`src/rtl/fetch_branch_unit.sv`:
```
// LEGv8 front end: program counter, IF/ID pipeline register and N/Z/V/C flags,
// with branch resolution in ID (B, BL, BR, B.LT, CBZ) and one squashed slot per taken branch.
module fetch_branch_unit #(
  parameter int              PC_W     = 64,
  parameter logic [PC_W-1:0] RESET_PC = '0
) (
  input  logic            clk,
  input  logic            reset,
  output logic [PC_W-1:0] imem_addr,
  input  logic [31:0]     imem_data,
  input  logic            stall,
  output logic [31:0]     if_id_instr,
  output logic [PC_W-1:0] if_id_pc,
  output logic            if_id_valid,
  output logic [10:0]     opcode,
  input  logic            uncond_branch,
  input  logic            cond_branch,
  input  logic            check_for_lt,
  input  logic            branch_register,
  input  logic [PC_W-1:0] reg_target,
  input  logic            cbz_zero,
  input  logic            flags_we,
  input  logic [3:0]      flags_in,
  output logic [3:0]      flags,
  output logic            redirect,
  output logic [PC_W-1:0] link_addr
);

  localparam logic [PC_W-1:0] PC_STEP = {{(PC_W-3){1'b0}}, 3'd4};

  logic [PC_W-1:0] pc_q, pc_d;
  logic [31:0]     if_instr_q, if_instr_d;
  logic [PC_W-1:0] if_pc_q, if_pc_d;
  logic            if_valid_q, if_valid_d;
  logic [3:0]      flags_q, flags_d;

  logic [3:0]      eff_flags_s;
  logic            cond_ok_s;
  logic            take_s;
  logic [25:0]     imm26_s;
  logic [18:0]     imm19_s;
  logic [PC_W-1:0] offset_s;
  logic [PC_W-1:0] target_s;

  assign imm26_s = if_instr_q[25:0];
  assign imm19_s = if_instr_q[23:5];

  // Branch decision and target; flags are bypassed so B.LT right behind SUBS sees its result.
  always_comb begin
    eff_flags_s = flags_q;
    cond_ok_s   = 1'b0;
    offset_s    = '0;
    target_s    = '0;
    take_s      = 1'b0;

    if (flags_we) begin
      eff_flags_s = flags_in;
    end else begin
      eff_flags_s = flags_q;
    end

    if (check_for_lt) begin
      cond_ok_s = eff_flags_s[3] ^ eff_flags_s[1];
    end else begin
      cond_ok_s = cbz_zero;
    end

    if (uncond_branch) begin
      offset_s = {{(PC_W-28){imm26_s[25]}}, imm26_s, 2'b00};
    end else begin
      offset_s = {{(PC_W-21){imm19_s[18]}}, imm19_s, 2'b00};
    end

    if (branch_register) begin
      target_s = reg_target;
    end else begin
      target_s = if_pc_q + offset_s;
    end

    take_s = if_valid_q & ~stall & (uncond_branch | (cond_branch & cond_ok_s));
  end

  // Next-state selection: stall freezes everything, a taken branch squashes the wrong-path fetch.
  always_comb begin
    pc_d       = pc_q;
    if_instr_d = if_instr_q;
    if_pc_d    = if_pc_q;
    if_valid_d = if_valid_q;
    flags_d    = flags_q;

    if (stall) begin
      pc_d       = pc_q;
      if_instr_d = if_instr_q;
      if_pc_d    = if_pc_q;
      if_valid_d = if_valid_q;
    end else if (take_s) begin
      pc_d       = target_s;
      if_instr_d = 32'd0;
      if_pc_d    = pc_q;
      if_valid_d = 1'b0;
    end else begin
      pc_d       = pc_q + PC_STEP;
      if_instr_d = imem_data;
      if_pc_d    = pc_q;
      if_valid_d = 1'b1;
    end

    if (flags_we && !stall) begin
      flags_d = flags_in;
    end else begin
      flags_d = flags_q;
    end
  end

  // State registers with asynchronous reset.
  always_ff @(posedge clk or posedge reset) begin
    if (reset) begin
      pc_q       <= RESET_PC;
      if_instr_q <= 32'd0;
      if_pc_q    <= '0;
      if_valid_q <= 1'b0;
      flags_q    <= 4'd0;
    end else begin
      pc_q       <= pc_d;
      if_instr_q <= if_instr_d;
      if_pc_q    <= if_pc_d;
      if_valid_q <= if_valid_d;
      flags_q    <= flags_d;
    end
  end

  assign imem_addr   = pc_q;
  assign if_id_instr = if_instr_q;
  assign if_id_pc    = if_pc_q;
  assign if_id_valid = if_valid_q;
  assign opcode      = if_instr_q[31:21];
  assign flags       = flags_q;
  assign redirect    = take_s;
  assign link_addr   = if_pc_q + PC_STEP;

endmodule

```
`config.mk`:
```
export PLATFORM = ihp-sg13g2
export DESIGN_NAME = fetch_branch_unit
export DESIGN_NICKNAME = d
export VERILOG_FILES = /design/src/rtl/fetch_branch_unit.sv
export SDC_FILE = /design/constraint.sdc
export NUM_CORES = 1
export LEC_CHECK = 0
export BUFFER_PORTS_ARGS = -buffer_cell sg13g2_buf_1
export CORE_MARGIN = 30
export CORE_UTILIZATION = 38
export CTS_CLUSTER_DIAMETER = 200
export DETAILED_ROUTE_END_ITERATION = 8
export MAX_ROUTING_LAYER = Metal4
export PLACE_DENSITY = 0.63
export SLEW_MARGIN = 20
export SYNTH_ARGS = -nofsm -noshare
export SYNTH_HDL_FRONTEND = slang
export SYNTH_SLANG_ARGS = --single-unit
```
`constraint.sdc`:
```
create_clock -name clk -period 3.78 [get_ports clk]
set_input_delay 0.756 -clock clk [delete_from_list [all_inputs] [get_ports clk]]
set_output_delay 0.756 -clock clk [all_outputs]
set_load 0.03 [all_outputs]
```
`ihp-sg13g2_excerpts/config.mk`:
```
# From ihp-sg13g2/config.mk (excerpt)
# A value set with ?= is a default, which the design's own settings replace.
export DONT_USE_CELLS += \
sg13g2_lgcp_1 \
sg13g2_sighold \
sg13g2_slgcp_1 \
sg13g2_dfrbp_2
export IO_PLACER_V ?= Metal2
export IO_PLACER_H ?= Metal3
export MIN_ROUTING_LAYER    ?= Metal2
export MAX_ROUTING_LAYER    ?= Metal5
```
`ihp-sg13g2_excerpts/tech.lef`:
```
# From ihp-sg13g2/lef/sg13g2_tech.lef (excerpt)
LAYER Metal2
  TYPE ROUTING ;
  DIRECTION VERTICAL ;
  PITCH 0.48 ;
  WIDTH 0.20 ;
END Metal2
LAYER Metal3
  TYPE ROUTING ;
  DIRECTION HORIZONTAL ;
  PITCH 0.42 ;
  WIDTH 0.20 ;
END Metal3
LAYER Metal4
  TYPE ROUTING ;
  DIRECTION VERTICAL ;
  PITCH 0.48 ;
  WIDTH 0.20 ;
END Metal4
LAYER Metal5
  TYPE ROUTING ;
  DIRECTION HORIZONTAL ;
  PITCH 0.42 ;
  WIDTH 0.20 ;
END Metal5
# From ihp-sg13g2/lef/sg13g2_stdcell.lef (excerpt)
SITE CoreSite
  CLASS CORE ;
  SIZE 0.48 BY 3.78 ;
END CoreSite
```
`ihp-sg13g2_excerpts/setRC.tcl`:
```
# From ihp-sg13g2/setRC.tcl (excerpt)
# Resistance in kohm and capacitance in pF, per um of wire. Final timing uses extracted values instead.
set_layer_rc -layer Metal2 -resistance 2.53519E-03 -capacitance 1.69121E-04
set_layer_rc -layer Metal3 -resistance 1.54329E-03 -capacitance 1.82832E-04
set_layer_rc -layer Metal4 -resistance 6.31424E-04 -capacitance 1.66454E-04
set_layer_rc -layer Metal5 -resistance 6.84051E-04 -capacitance 8.57431E-05
set_wire_rc -signal -resistance 2.07259E-03 -capacitance 1.73072E-04
set_wire_rc -clock -resistance 2.48603E-03 -capacitance 1.44812E-04
```
`ihp-sg13g2_excerpts/cells.lib`:
```
/* An excerpt, not the whole library; the values are those that the flow read. It holds, for a
   selection of cell families, the type with the most total area after synthesis (run 1). Some cells
   of the worst setup path after synthesis (run 1) are included. Some of that path's arcs have their
   delay table, with only the index points near the path's slews and loads. The other tables are
   samples, cut to their first index points. Everything else is left out. */
/* ihp-sg13g2/lib/sg13g2_stdcell_typ_1p20V_25C.lib */
library (sg13g2_stdcell_typ_1p20V_25C) {
  delay_model : table_lookup;
  capacitive_load_unit (1,pf);
  leakage_power_unit : "1pW";
  time_unit : "1ns";
  voltage_unit : "1V";
  nom_temperature : 25;
  nom_voltage : 1.2;
  operating_conditions (sg13g2_stdcell_typ_1p20V_25C) {
    process : 1;
    temperature : 25;
    voltage : 1.2;
  }
  lu_table_template (TIMING_DELAY_7x7ds1) {
    variable_1 : input_net_transition;
    variable_2 : total_output_net_capacitance;
  }
  power_lut_template (passive_POWER_7x1ds1) {
    variable_1 : input_transition_time;
  }
  cell (sg13g2_and3_1) {
    area : 12.7008;
    pin (X) {
      direction : "output";
      function : "(A*B*C)";
      timing () {
        related_pin : "C";
        timing_sense : positive_unate;
        timing_type : combinational;
        cell_rise (TIMING_DELAY_7x7ds1) {
          index_1 ("0.0186, 0.0966, 0.174");
          index_2 ("0.001, 0.0234, 0.039");
          values ( \
            "0.102966, 0.178324, 0.22243", \
            "0.132, 0.208011, 0.252019", \
            "0.152779, 0.230248, 0.274508" \
          );
        }
      }
    }
    pin (A) {
      direction : "input";
      capacitance : 0.00253572;
    }
    pin (B) {
      direction : "input";
      capacitance : 0.00251441;
    }
    pin (C) {
      direction : "input";
      capacitance : 0.00252248;
    }
  }
  cell (sg13g2_buf_1) {
    area : 7.2576;
    cell_leakage_power : 110.317;
    pin (X) {
      direction : "output";
      function : "A";
    }
    pin (A) {
      direction : "input";
      capacitance : 0.00226339;
    }
  }
  cell (sg13g2_buf_2) {
    area : 9.072;
    pin (X) {
      direction : "output";
      function : "A";
      timing () {
        related_pin : "A";
        timing_sense : positive_unate;
        timing_type : combinational;
        cell_rise (TIMING_DELAY_7x7ds1) {
          index_1 ("0.0186, 0.0966");
          index_2 ("0.001, 0.0468");
          values ( \
            "0.0560683, 0.126202", \
            "0.0935084, 0.164723" \
          );
        }
      }
    }
    pin (A) {
      direction : "input";
      capacitance : 0.00261926;
    }
  }
  cell (sg13g2_dfrbpq_1) {
    area : 48.9888;
    cell_leakage_power : 510.516;
    pin (Q) {
      direction : "output";
      function : "IQ";
    }
    pin (CLK) {
      direction : "input";
      capacitance : 0.00276968;
      internal_power () {
        rise_power (passive_POWER_7x1ds1) {
          index_1 ("0.0186, 0.0966, 0.174");
          values ( \
            "0.0110468, 0.0106605, 0.0106869" \
          );
        }
      }
    }
    pin (D) {
      direction : "input";
      capacitance : 0.00141962;
    }
    pin (RESET_B) {
      direction : "input";
      capacitance : 0.00508666;
    }
    ff (IQ,IQN) {
      clear : "RESET_B'";
      clocked_on : "CLK";
      next_state : "D";
    }
  }
  cell (sg13g2_nand2_1) {
    area : 7.2576;
    cell_leakage_power : 81.2456;
    pin (Y) {
      direction : "output";
      function : "!(A*B)";
    }
    pin (A) {
      direction : "input";
      capacitance : 0.00288593;
    }
    pin (B) {
      direction : "input";
      capacitance : 0.00297812;
    }
  }
  cell (sg13g2_nand2b_2) {
    area : 14.5152;
    pin (Y) {
      direction : "output";
      function : "!(!A_N*B)";
      timing () {
        related_pin : "B";
        timing_sense : negative_unate;
        timing_type : combinational;
        cell_fall (TIMING_DELAY_7x7ds1) {
          index_1 ("0.0186, 0.0966, 0.174");
          index_2 ("0.001, 0.0468");
          values ( \
            "0.0274965, 0.129096", \
            "0.0485484, 0.170376", \
            "0.0602434, 0.206255" \
          );
        }
      }
    }
    pin (A_N) {
      direction : "input";
      capacitance : 0.00219968;
    }
    pin (B) {
      direction : "input";
      capacitance : 0.00561566;
    }
  }
  cell (sg13g2_nor3_2) {
    area : 16.3296;
    pin (Y) {
      direction : "output";
      function : "!(A+B+C)";
      timing () {
        related_pin : "C";
        timing_sense : negative_unate;
        timing_type : combinational;
        cell_rise (TIMING_DELAY_7x7ds1) {
          index_1 ("0.0186, 0.0966");
          index_2 ("0.001, 0.0468");
          values ( \
            "0.0462979, 0.253526", \
            "0.0695274, 0.282839" \
          );
        }
      }
    }
    pin (A) {
      direction : "input";
      capacitance : 0.00575969;
    }
    pin (B) {
      direction : "input";
      capacitance : 0.0057518;
    }
    pin (C) {
      direction : "input";
      capacitance : 0.00557185;
    }
  }
  cell (sg13g2_o21ai_1) {
    area : 9.072;
    cell_leakage_power : 126.64;
    pin (Y) {
      direction : "output";
      function : "!((A1+A2)*B1)";
    }
    pin (A1) {
      direction : "input";
      capacitance : 0.00337155;
    }
    pin (A2) {
      direction : "input";
      capacitance : 0.0033406;
    }
    pin (B1) {
      direction : "input";
      capacitance : 0.00320963;
    }
  }
  cell (sg13g2_xnor2_1) {
    area : 14.5152;
    cell_leakage_power : 194.767;
    pin (Y) {
      direction : "output";
      function : "!(A^B)";
      timing () {
        related_pin : "B";
        timing_sense : non_unate;
        timing_type : combinational;
        cell_rise (TIMING_DELAY_7x7ds1) {
          index_1 ("0.0186, 0.0966");
          index_2 ("0.0234, 0.039, 0.0648");
          values ( \
            "0.18021, 0.270233, 0.418857", \
            "0.216223, 0.306536, 0.455278" \
          );
        }
      }
    }
    pin (A) {
      direction : "input";
      capacitance : 0.00562179;
    }
    pin (B) {
      direction : "input";
      capacitance : 0.00508831;
    }
  }
}
```
==> Word level (Yosys, flattened, before mapping) <==
Index checks and enable logic that the tools add are counted.
{ "totals": {"ff_bits": 165, "input_bits": 109, "output_inout_bits": 241, "wordCells": 23} }
{ "classes": {"n_addsub": 3, "muxes": 7, "bitwise_logic": 6, "reduce_logical": 2} }
{ "ops": {"columns": ["cell", "n"], "rows": [
  ["2-to-1 mux 64 bit", 3],
  ["adder 64 x 3 -> 64 bit, second input constant", 2],
  ["adder 64 bit", 1],
  ["2-to-1 mux 32 bit", 1],
  ["2-to-1 mux 4 bit", 1],
  ["AND 1 bit", 3],
  ["2-to-1 mux 1 bit", 2],
  ["logical AND 1 bit", 1],
  ["zero test 1 bit", 1],
  ["NOT 1 bit", 1],
  ["bitwise OR 1 bit", 1],
  ["XOR 1 bit", 1]
]} }

==> Longest topological paths before layout <==
Gate-level depths: netlist (run 1).
{ "depth": {"depth_word": 7, "mapped_depth": 19, "ltp_nobuf": 12} }

==> Worst setup path before layout (run 1) <==
Ideal clock, no wire load.
{ "synth_timing": {"kind": "register to output", "startpoint": "register if_pc_q[4] (netlist: if_id_pc[4])", "endpoint": "output link_addr[61]", "t_arrival_ns": 2.310, "required_ns": 3.024, "slack_ns": 0.714, "path_stages_with_launch": 19, "path_buffers": 6, "cell_sequence": "dfrbpq_1 -> buf_8 -> nand3_1 -> nor2_2 -> nand4_1 -> buf_2 -> nor4_2 -> and4_1 -> buf_2 -> and3_1 -> buf_2 -> nand4_1 -> buf_4 -> nor2_2 -> nand2b_2 -> buf_4 -> nor3_2 -> nand2_1 -> xnor2_1"} }
{ "synth_between": {"elab_chain_len": 1} }
{ "synth_lines": {"columns": ["element", "line", "source"], "rows": [
  ["start, declared", "33", "logic [PC_W-1:0] if_pc_q, if_pc_d;"],
  ["start signal, assigned", "126", "if_pc_q <= if_pc_d;"],
  ["adder 64 x 3 -> 64 bit", "139", "assign link_addr = if_pc_q + PC_STEP;"],
  ["end, declared", "26", "output logic [PC_W-1:0] link_addr"]
]} }
No other way between the ends.

==> Worst setup path after layout (run 1) <==
{ "layout_timing": {"startpoint": "register if_pc_q[4] (netlist: if_id_pc[4])", "endpoint": "output link_addr[49]"} }
Same word-level chain as after synthesis.

==> The excerpt's cells in the synthesized netlist (run 1) <==
{ "synth_cells_by_type": {"columns": ["cell_type", "n", "area_um2"], "rows": [
  ["dfrbpq_1", 165, 8083.2],
  ["o21ai_1", 212, 1923.3],
  ["xnor2_1", 113, 1640.2],
  ["nand2_1", 214, 1553.1],
  ["buf_1", 206, 1495.1],
  ["buf_2", 35, 317.5],
  ["and3_1", 16, 203.2],
  ["nor3_2", 5, 81.6],
  ["nand2b_2", 2, 29.0],
  ["types not in the excerpt (29)", 908, 9789.0],
  ["total", 1876, 25115.2]
]} }

==> Worst setup path after synthesis (run 1), arc by arc <==
Ideal clock, no wire load.
{ "synth_path_start": {"kind": "register to output", "launch_clock_arrival_ns": 0.0000} }
{ "synth_path_arcs": {"columns": ["cell_type", "pins", "edges", "in_slew_ns", "load_cap_pF", "cell_delay_ns"], "rows": [
  ["dfrbpq_1", "CLK -> Q", "rise -> rise", 0.0000, 0.0387, 0.2549],
  ["buf_8", "A -> X", "rise -> rise", 0.1644, 0.0265, 0.1256],
  ["nand3_1", "C -> Y", "rise -> fall", 0.0334, 0.0105, 0.1200],
  ["nor2_2", "B -> Y", "fall -> rise", 0.1109, 0.0144, 0.1044],
  ["nand4_1", "D -> Y", "rise -> fall", 0.0901, 0.0026, 0.1194],
  ["buf_2", "A -> X", "fall -> fall", 0.0857, 0.0164, 0.1133],
  ["nor4_2", "C -> Y", "fall -> rise", 0.0398, 0.0102, 0.1535],
  ["and4_1", "C -> X", "rise -> rise", 0.1551, 0.0027, 0.1866],
  ["buf_2", "A -> X", "rise -> rise", 0.0390, 0.0139, 0.0857],
  ["and3_1", "C -> X", "rise -> rise", 0.0407, 0.0027, 0.1168],
  ["buf_2", "A -> X", "rise -> rise", 0.0335, 0.0146, 0.0840],
  ["nand4_1", "C -> Y", "rise -> fall", 0.0418, 0.0036, 0.1072],
  ["buf_4", "A -> X", "fall -> fall", 0.0854, 0.0251, 0.1114],
  ["nor2_2", "A -> Y", "fall -> rise", 0.0359, 0.0170, 0.0935],
  ["nand2b_2", "B -> Y", "rise -> fall", 0.0939, 0.0036, 0.0545],
  ["buf_4", "A -> X", "fall -> fall", 0.0378, 0.0192, 0.0844],
  ["nor3_2", "C -> Y", "fall -> rise", 0.0302, 0.0083, 0.0830],
  ["nand2_1", "B -> Y", "rise -> fall", 0.0927, 0.0051, 0.0775],
  ["xnor2_1", "B -> Y", "fall -> rise", 0.0532, 0.0300, 0.2343]
]} }
{ "synth_path_end": {"t_arrival_ns": 2.3101, "required_ns": 3.0240, "slack_ns": 0.7139} }

==> summary.md, run 1 <==
| Metric | Value |
|---|---|
| Outcome | complete, but fails checks |
| Failing checks | fanout limit |
| Area Overhead vs Synth | 13.7% |
| CTS H-tree lvls | 5 |
| Fin util | 43.9% |
| Register area | 8080 sq um |
| CP required | 3020 ps |
| DRT Pass-1 Iters | 5 |
| Clock sinks | around 170 |
| Clock Pin Slew Worst Setup and Hold Paths | around 30 ps |
| Die ar. | slightly above 100,000 sq um |
| Class of the worst hold path | reg2reg |
| Worst setup SP type | flop |
| Synthesized Nets | 1,985 |
| Tcrit/Tclk final | 92.6% |
| Initial antenna violation count | 0 |
| Grt Metal3 use | 17.8% |
| Die Wd | 317 um |
| Leak | 2410 nW |
| Routed Wire Length | 83.6 mm |
| Mapped Area | 25,100 sq um |
| Metal2 GRT Util | 24.3% |
| Max Clock Skew | between 15 and 20 ps |
| Post-CTS Hold Buffers | 0 |
| Yosys warns | 1 |
| Root Driver | buf_8 |
| Number of antenna repair diodes | 0 |
| Mapped Cells | approximately 1.9k |
| Nets | 2,322 |
| Core area | 65,000 sq um |
| Max Cap Viol | 0 |
| Final min period | 3500 ps |
| Total track usage | 14.5% |
| Synth cell types | 38 |
| Crit path max fanout | 5 |
| Site Rows | 67 |
| Avg Cell Area, Syn | between 10 and 15 sq um |
| Num CTS Buffers | 49 |
| Avg Vias per Cell | 6.80 |
| Clk buf depth | 3 |
| Max-fanout violation count | 1 |
| Max-Slew Margin vs Limit | about three quarters |
| Num tapcells | 0 |
| Critical Path End Type | output port |
| Vias | 15.1k |
| Number of fill cells in the layout | 4,110 |
| Synth area leader | dfrbpq_1 |
| First-pass GRT wire length | 120 mm |
| Number of synthesized register bits | between 150 and 200 |
| I/O pin count | 350 |
| Setup tns final | 0 ps |
| Synth top area share | 32.2% |
| Final global-route overflow total | 0 |
| Crit Path Class | reg2out |
| Final hold violation count | 0 |
| Die height | 317 um |
| Fraction of layout cells with a size suffix above 1 | 4.29% |
| CTS tree | built |
| Largest net degree at the start of global routing | 17 |
| Upper clock frequency limit | about 0.29 GHz |
| Wirelength per Cell | 37.7 um |
| Footprint of the multi-input gates | 14,300 sq um |
| GRT Max-Usage Layer | Metal2 |
| Routability-driven placement congestion ratio | 0.720 |
| Slew Viols, Final | 0 |
| Setup violators final | 0 |
| Number of buffers inserted by port buffering | 349 |
| Metal4 Usage GRT | 0.513% |
| Measured slew at the worst slew-check pin | 601 ps |
| Critical Path AT | 2740 ps |
| HPWL after DPL | 69.8 mm |
| P per Cell Area | 326 nW/um^2 |
| Sequential element share of the synthesized area | 32.2% |
| Iter 0 DRT Violations | 1,090 |
| Residual DRC | 0 |
| Synth area leaders | dfrbpq_1 (32%), o21ai_1 (7.7%), xnor2_1 (6.5%) |
| Starting density of the core | 38.6% |
| RSZ-0062 raised after global routing | false |
| Insertion delay to the later sink of the worst-skew pair | 390 ps |
| Worst VDD drop | 3.80 mV |
| Vias in the first global route | approximately 15k |
| Routed Antenna Nets | 0 |
-- cell families (layout without fill, tap and decap cells) --
| logic type | after synthesis | after routing | synth area share (%) |
|---|---|---|---|
| flops | 165 | 165 | 32.2 |
| xor+xnor | 149 | 149 | 8.61 |
| compound gates | 435 | 435 | 17.3 |
| mux | 80 | 80 | 5.78 |
| buf+inv | 335 | 675 | 10.9 |
| simple gates | 712 | 712 | 25.3 |
-- critical path, cell delays in order (launching register included) --
cell and delay (ps):
dfrbpq_1 180, nand3_1 140, nor2_2 150, nand4_1 130
buf_1 130, nor4_2 190, and4_2 270, and3_1 210
nand4_1 120, buf_4 120, nor2_2 80, buf_8 100
buf_8 70, buf_1 110, nand3_1 110, xnor2_1 140
buf_8 110
-- cells in the final DEF, fill, tap and decap left out, types with 28 or more instances in the layout --
cell | synthesis | layout
xor2_1 | 36 | 36
a221oi_1 | 32 | 32
nand2b_1 | 40 | 40
a22oi_1 | 41 | 41
nand2_1 | 214 | 214
buf_1 | 206 | 531
nor3_1 | 59 | 59
inv_1 | 68 | 73
xnor2_1 | 113 | 113
dfrbpq_1 | 165 | 165
nor4_1 | 28 | 28
nor2_1 | 102 | 102
o21ai_1 | 212 | 212
nand4_1 | 39 | 39
nand3_1 | 68 | 68
a21o_1 | 35 | 35
a21oi_1 | 112 | 112
and2_1 | 53 | 53
buf_8 | 8 | 46
mux2_1 | 80 | 80
-- through the flow --
stage	instances	hold slack (ps)	worst slack, ps	total power (W)	area, sq um
after global routing	2216	318	0.203	0.00976	28500
after floorplan	1876	361	9.69	0.00616	25100
after detailed placement	2156	292	118	0.00741	26900
final	2216	299	280	0.00930	28500
after CTS	2212	300	0.0138	0.00931	28500
after global placement	2156	282	184	0.00737	26900
-- report_power, final --
part | switching [W] | total, W | internal, W
combinational | 0.00260 | 0.00383 | 0.00123
sequential | 0.000499 | 0.00358 | 0.00308
clock | 0.000628 | 0.00189 | 0.00126
total | 0.00372 | 0.00930 | 0.00558
-- worst paths after layout --
check | start | to | slack (ps) | cells past startpoint
max | if_id_pc[4]$_DFFE_PP0N_ | link_addr[49] | 280 | 16
min | if_id_instr[31]$_DFFE_PP0N_ | if_id_instr[31]$_DFFE_PP0N_ | 300 | 2
max reg2reg | if_id_pc[2]$_DFFE_PP0N_ | imem_addr[56]$_DFFE_PP0N_ | 920 | 13
min reg2reg | if_id_instr[31]$_DFFE_PP0N_ | if_id_instr[31]$_DFFE_PP0N_ | 300 | 2
max in group asynchronous | reset | if_id_instr[11]$_DFFE_PP0N_ | 1980 | 6
min in group asynchronous | reset | imem_addr[51]$_DFFE_PP0N_ | 840 | 2
-- metal layers --
| layer | vias up | part of all wire (%) | routed length, um |
|---|---|---|---|
| Metal5 | - | 0 | 0 |
| Metal4 | 0 | 6.7 | 5580 |
| Metal2 | 7187 | 45 | 38000 |
| Metal3 | 737 | 48 | 40000 |
| Metal1 | 7155 | - | - |
-- layout make-up --
class                           count  share of cell area (%)
Timing Repair Buffer              553                    14.9
Inverter                           68                    1.30
Multi-Input combinational cell   1376                    50.1
Clock buffer                       49                    5.27
Clock inverter                      5                  0.0953
Sequential cell                   165                    28.3
-- flip-flops by register name (all words and copies together) (netlist names) --
register and count:
flags 4, if_id_pc 64, if_id_instr 32, imem_addr 64, if_id_valid 1
-- cell usage after synthesis, drive strengths merged --
| cell | count |
|---|---|
| xnor2 | 113 |
| buf | 267 |
| nor2b | 18 |
| and3 | 16 |
| or4 | 8 |
| mux2 | 80 |
| a21oi | 114 |
| inv | 68 |
| nor3 | 64 |
| nand3b | 7 |
| xor2 | 36 |
| and4 | 16 |
| or3 | 7 |
| nand3 | 68 |
| o21ai | 212 |
| a221oi | 32 |
| nand4 | 39 |
| nor4 | 31 |
| a21o | 36 |
| and2 | 53 |
| a22oi | 41 |
| or2 | 20 |
| nand2 | 215 |
| nor2 | 108 |
| dfrbpq | 165 |
| nand2b | 42 |
-- what timing repair did --
action | in CTS | in global routing
pin swaps | 2 | 3
endpoints found under the setup margin | 18 | 35
cloned | 0 | 0
setup buffers | 2 | 4
resized for setup | 0 | 2
No activity file was read; power rests on OpenSTA's default activity.
==> inputs of run 2 (changes only) <==
- ABC_AREA: default -> 1
- PLACE_DENSITY: 0.63 -> 0.64
==> run 2 against run 1 <==
  * The run ends with fanout limit, setup timing unresolved
  * Area after synthesis is 6.2% lower
  * Critical path depth is 24 higher
  * Worst hold slack better by 0.71 ps
  * Register-to-register slack worse by 980 ps
  * Design area is 8.1% higher
  * Setup slack worse by 1300 ps
  * Clock skew is 2.4 ps lower
  * Utilization is 6.6 points higher
  * Synthesized cell count is 3.5% higher
  * Non-clock buffer count is 341 higher
  * Critical path type unchanged
  * Highest routed layer unchanged
==> summary.md, run 2 <==
| Metric | Value |
|---|---|
| RSZ-0062 raised after global routing | true |
| Synth area leader | dfrbpq_1 |
| Clock Pin Slew Worst Setup and Hold Paths | 30 ps |
| Sequential element share of the synthesized area | 34.3% |
| Multiplexer area fraction after synthesis | 0.470% |
| Final hold violation count | 0 |
| Routed Wire Length | 73.2 mm |
| Failing checks | fanout limit, setup timing |
| Total track usage | a little over an eighth |
| Top FF cell, synth | dfrbpq_1 |
| CP required | 3020 ps |
| Post-synthesis compound-gate area fraction | 19.1% |
| Max-fanout violation count | 1 |
| Most common cell in the synthesized netlist | nand2_1 |
| Vias in the first global route | 15.1k |
| Vias | 15.4k |
| I/O pin count | 350 |
| Simple-gate share of the synthesized area | about 26% |
| Critical Path End Type | output port |
| Synth cell count leaders | nand2_1 (298), inv_1 (263), o21ai_1 (229) |
| Synth cell types | 34 |
| Final worst slack | -1030 ps |
| First-pass GRT wire length | 106 mm |
| Starting density of the core | 38.6% |
| P per Cell Area | 248 nW/um^2 |
| Worst setup SP type | flop |
| Final min period | 4810 ps |
| Slew Viols, Final | 0 |
| Clk buf depth | 3 |
| Min-delay src | if_id_instr[31]$_DFFE_PP0N_ |
| FF-to-FF setup slack | -60 ps |
| Tcrit/Tclk final | 127% |
| Post-CTS Hold Buffers | 0 |
| Hold path cells | 2 |
| Post-synthesis xor/xnor area fraction | 8.50% |
| Reg2reg start | imem_addr[3]$_DFFE_PP0N_ |
| Final global-route overflow total | 0 |
| Worst path most repeated cell | nand2_2 |
| Crit path max fanout | 4 |
| Synth area leaders | dfrbpq_1 (34%), nand2_1 (9.2%), o21ai_1 (8.8%) |
| Most frequent cells in the layout | buf_1 (825), nand2_1 (273), inv_1 (267), o21ai_1 (229), a21oi_1 (180) |
| Upper clock frequency limit | ~0.21 GHz |
| Routability-driven placement congestion ratio | 0.761 |
| Worst VDD drop | 17.3 mV |
| Fin util | slightly above 50% |
| Mapped Area | roughly 24,000 sq um |
| Mapped Cells | 1,941 |
| Critical Path AT | 4060 ps |
| Outcome | complete, but fails checks |
| Number of buffers inserted by port buffering | 349 |
| Leak | 2030 nW |
| Slowest stage cell, crit path | and3_2 |
| Avg Vias per Cell | 5.63 |
| CTS H-tree lvls | 5 |
| Fin area | 30,900 sq um |
| Routed Antenna Nets | 0 |
| Synthesized Nets | 2,050 |
| Num CTS Buffers | just under 50 |
| Wirelength per Cell | 26.7 um |
| Yosys warns | 1 |
| Largest family of logic cells by synthesized area | simple AND/OR/NAND/NOR gates |
| Number of synthesized register bits | around 170 |
| Setup violators final | 36 |
| Power Total | 0.00764 W |
| Area Overhead vs Synth | 30.9% |
| Die Wd | 309 um |
| Number of fill cells in the layout | between 3k and 4k |
| Max-Slew Margin vs Limit | a little under nine tenths |
| Die ar. | 95,500 sq um |
| Core area | approximately 60,000 sq um |
| Measured slew at the worst slew-check pin | 361 ps |
| HPWL after DPL | 60.7 mm |
| Iter 0 DRT Violations | 780 |
| Capture point of the worst reg-to-reg path | imem_addr[62]$_DFFE_PP0N_ |
| Insertion delay to the later sink of the worst-skew pair | 390 ps |
| Num tapcells | 0 |
| Residual DRC | 0 |
| Root Driver | buf_8 |
| Largest net degree at the start of global routing | 17 |
| Commonest non-fill, non-tap cell in the layout | buf_1 |
| Max Clock Skew | 13.0 ps |
| Die height | 309 um |
| Clock sinks | 165 |
| Crit Path Class | reg2out |
| Synth top area share | 34.3% |
| Critical Path Max Stage Delay | 200 ps |
| Nets | 2,849 |
| CTS tree | built |
| Max Cap Viol | 0 |
| Worst Hold Endpoint | if_id_instr[31]$_DFFE_PP0N_ |
| Class of the worst hold path | reg2reg |
| Initial antenna violation count | 0 |
| R2R depth | 39 |
| Site Rows | 65 |
| Fraction of layout cells with a size suffix above 1 | 9.52% |
| Number of antenna repair diodes | 0 |
| Avg Cell Area, Syn | 12.1 sq um |
| DRT Pass-1 Iters | 5 |
| Placed cell area | 28,300 sq um |
==> run 2: layer usage <==
layer / wire length (um) / part of all wire (%) / global-route usage [%] / up-vias
Metal1: - / - / - / 7931
Metal2: 37600 / 51 / 23.2 / 7124
Metal3: 33200 / 45 / 16.0 / 384
Metal4: 2420 / 3.3 / 0.0451 / 0
Metal5: 0 / 0 / - / -
==> run 2: stage by stage <==
stage	worst slack, ps	instances	hold WS [ps]	setup TNS, ps
2_1_floorplan	-712	1941	366	-10380
3_3_place_gp	-758	2601	285	-13750
3_5_place_dp	-756	2601	288	-15870
4_1_cts	-1150	2670	298	-24750
5_1_grt	-1460	2743	317	-39420
6_report	-1030	2743	300	-22310
==> run 2: worst max-delay path, delay by kind of cell, from the launching register on <==
| family | cells | cell delay (ps) |
|---|---|---|
| and+or+nand+nor | 36 | 3040 |
| buffers and inverters | 3 | 330 |
| DFF | 1 | 180 |
| xor gates and xnor gates | 1 | 120 |
==> run 2: cell families after synthesis <==
logic type | Yosys count
AND/OR/NAND/NOR | 732
AO/OA/AOI/OAI | 482
buffers and inverters | 418
flip-flops | 165
XOR/XNOR | 138
multiplexers | 6
==> run 2: worst max-delay path by stage <==
stage | startpoint | end | slack [ps] | cells past startpoint
floorplan | if_id_pc[4]$_DFFE_PP0N_ | link_addr[62] | -710 | 39
global placement | if_id_pc[4]$_DFFE_PP0N_ | link_addr[63] | -760 | 39
detailed placement | if_id_pc[3]$_DFFE_PP0N_ | link_addr[63] | -760 | 39
CTS | if_id_pc[3]$_DFFE_PP0N_ | link_addr[63] | -1150 | 39
global route | if_id_pc[2]$_DFFE_PP0N_ | link_addr[63] | -1460 | 39
finish | if_id_pc[4]$_DFFE_PP0N_ | link_addr[62] | -1030 | 40
==> run 2: cell type report <==
class                      instances  area [sq um]  area share [%]
timing repair buffer             894          6750            21.9
sequential                       165          8090            26.2
multi-input combinational       1358         13000            42.1
clock buffer                      49          1500            4.88
inverter                         272          1500            4.87
clock inverter                     5          27.2          0.0882
==> run 2: timing repair <==
action / CTS / global route
endpoints found under the setup margin: 39 / 54
pin swaps: 8 / 42
resized for setup: 42 / 70
setup buffers: 15 / 93
==> run 2: power breakdown <==
part / switching, W / internal (W) / total (W)
Clock: 0.000628 / 0.00126 / 0.00189
Combinational: 0.00179 / 0.000941 / 0.00273
Sequential: 0.000245 / 0.00278 / 0.00302
==> inputs of run 3 (changes only) <==
--- a/config.mk
+++ b/config.mk
@@ -10,3 +10,3 @@
 export CORE_MARGIN = 30
-export CORE_UTILIZATION = 38
+export CORE_UTILIZATION = 50
 export CTS_CLUSTER_DIAMETER = 200
@@ -14,3 +14,3 @@
 export MAX_ROUTING_LAYER = Metal4
-export PLACE_DENSITY = 0.64
+export PLACE_DENSITY = 0.8
 export SLEW_MARGIN = 20
==> constraint.sdc (replaced) <==
create_clock -name clk -period 3.78 [get_ports clk]
set_input_delay 0.189 -clock clk [delete_from_list [all_inputs] [get_ports clk]]
set_output_delay 0.189 -clock clk [all_outputs]
set_load 0.03 [all_outputs]
==> run 3 against run 2 <==
  * The run still ends with fanout limit, setup timing unresolved
  * Via count increased by 0.17%
  * Register-to-register slack worse by 360 ps
  * Die area fell by 20%
  * Critical path depth increased by 10
  * Utilization rose by 12 points
  * Sequential cell count unchanged
  * Sequential share of layout area up 1.3 points
  * First-iteration DRC count up 43%
  * Clock skew grew 10 ps
  * Power down 2.9%
==> summary.md, run 3 (synthesized netlist as in run 2, its figures left out) <==
| Metric | Value |
|---|---|
| Outcome | complete, but fails checks |
| Failing checks | fanout limit, setup timing |
| Vias | roughly 15k |
| Area Overhead vs Synth | 24.6% |
| Register area | 8090 sq um |
| Max-Slew Margin vs Limit | between 80% and 90% |
| RSZ-0062 raised after global routing | true |
| Routed Antenna Nets | 0 |
| Residual DRC | 0 |
| Worst path most repeated cell | buf_1 |
| Final global-route overflow total | 0 |
| Clk buf depth | 3 |
| Leak | 1270 nW |
| Final min period | 4200 ps |
| Cells after DPL | 2,336 |
| Routability-driven placement congestion ratio | 0.762 |
| First-pass GRT wire length | roughly 100 mm |
| Crit Path Class | reg2reg |
| P per Cell Area | 253 nW/um^2 |
| Max Clock Skew | approximately 23 ps |
| Num CTS Buffers | 49 |
| Nets | 2,636 |
| Critical Path Max Stage Delay | between 150 and 200 ps |
| Final hold violation count | 0 |
| Fin util | 63.0% |
| Non-Filler Instances | 2,530 |
| Worst VDD drop | ~10 mV |
| Vias in the first global route | 14.3k |
| Clock Pin Slew Worst Setup and Hold Paths | around 30 ps |
| Footprint of the multi-input gates | between 10,000 and 15,000 sq um |
| Max Cap Viol | 0 |
| Routed Wire Length | between 70 and 80 mm |
| Number of antenna repair diodes | 0 |
| Starting density of the core | between 50% and 60% |
| Number of buffers inserted by port buffering | 349 |
| Wirelength per Cell | about 28 um |
| Largest net degree at the start of global routing | 17 |
| Die height | 277 um |
| Fin area | 29,400 sq um |
| Worst setup SP type | flop |
| Core area | 46,600 sq um |
| I/O pin count | 350 |
| Tcrit/Tclk final | 111% |
| Critical Path AT | between 4000 and 5000 ps |
| Slowest stage cell, crit path | dfrbpq_2 |
| Smallest hold slack | 41.3 ps |
| Die Wd | 277 um |
| Total track usage | 15.5% |
| Crit path max fanout | 2 |
| Iter 0 DRT Violations | about 1.1k |
| Clock sinks | 165 |
| Grt Metal3 use | between 15 and 20% |
| Commonest non-fill, non-tap cell in the layout | buf_1 |
| Final worst slack | -419 ps |
| Critical Path End Type | flop |
| Most frequent cells in the layout | buf_1 (607), nand2_1 (276), inv_1 (268), o21ai_1 (229), a21oi_1 (187) |
| Slew Viols, Final | 0 |
| CTS H-tree lvls | 5 |
| Max-fanout violation count | 1 |
| Metal4 Usage GRT | 0.330% |
| Site Rows | 57 |
| CTS tree | built |
| Number of fill cells in the layout | between 2k and 2.5k |
| Class of the worst hold path | in2reg |
| Setup tns final | -7010 ps |
| Root Driver | buf_8 |
| Die ar. | 76,800 sq um |
| Initial antenna violation count | 0 |
| Avg Vias per Cell | 6.11 |
| Metal2 GRT Util | 27.5% |
| GRT Max-Usage Layer | Metal2 |
| Upper clock frequency limit | 0.238 GHz |
| Fraction of layout cells with a size suffix above 1 | 8.54% |
| Setup violators final | 30 |
| Placed cell area | 26,300 sq um |
| CP required | 4020 ps |
| HPWL after DPL | 55.1 mm |
| DRT Pass-1 Iters | 5 |
| Num tapcells | 0 |
| Measured slew at the worst slew-check pin | 411 ps |
| Insertion delay to the later sink of the worst-skew pair | 380 ps |
## run 3: cell count changes in the layout (fill, tap and decap cells not counted), moves of 7 or more
cell | before | now
a21oi_1 | 180 | 187
a21oi_2 | 8 | 1
buf_1 | 825 | 607
buf_2 | 52 | 38
buf_4 | 12 | 1
dlygate4sd3_1 | 0 | 34
## run 3: worst max-delay path: cells and delay by family (launching register included)
kind	cells	cell delay, ps
buffers and inverters	43	3350
XOR/XNOR	1	80
AND/OR/NAND/NOR	4	290
AO/OA/AOI/OAI	2	160
flip-flops	1	190
## run 3: metal layers
| metal | routed length, um | part of all wire, % |
|---|---|---|
| Metal5 | 0 | 0 |
| Metal4 | 5480 | 7.8 |
| Metal3 | 30800 | 44 |
| Metal2 | 34200 | 49 |
## run 3: final cells by class
cell class / count / area share [%]
clock buffers: 49 / 5.12
flip-flops and latches: 165 / 27.5
multi-input cells: 1358 / 43.9
clock inverters: 5 / 0.0927
inverters: 272 / 5.11
repair buffers: 681 / 18.2
## run 3: timing repair
action	CTS	global route
setup endpoints to repair	34	44
gates resized for setup	35	40
hold buffers	34	0
pin swaps	11	31
setup buffers	20	94
endpoints found under the hold margin	34	0
## run 3: path summary, 6_finish.rpt
path                                          endpoint                         from  slack (ps)  cells after the start
setup reg to reg              imem_addr[7]$_DFFE_PP0N_     imem_addr[3]$_DFFE_PP0N_        -420                     50
hold reg to reg            if_id_instr[29]$_DFFE_PP0N_  if_id_instr[29]$_DFFE_PP0N_         300                      2
min in group asynchronous    imem_addr[16]$_DFFE_PP0N_                        reset         170                      2
hold / removal                imem_addr[5]$_DFFE_PP0N_                reg_target[5]          40                      3
setup / recovery              imem_addr[7]$_DFFE_PP0N_     imem_addr[3]$_DFFE_PP0N_        -420                     50
max in group asynchronous    imem_addr[62]$_DFFE_PP0N_                        reset        2590                      6
## run 3: power breakdown
group / switching (W) / internal (W)
combinational: 0.00171 / 0.000772
clock: 0.000632 / 0.00126
sequential: 0.000265 / 0.00278
## run 3: per-stage QoR
stage	setup WS [ps]	power, W
2_1_floorplan	-145	0.00471
3_3_place_gp	-36.3	0.00533
3_5_place_dp	-139	0.00538
4_1_cts	-403	0.00732
5_1_grt	-800	0.00776
6_report	-419	0.00742
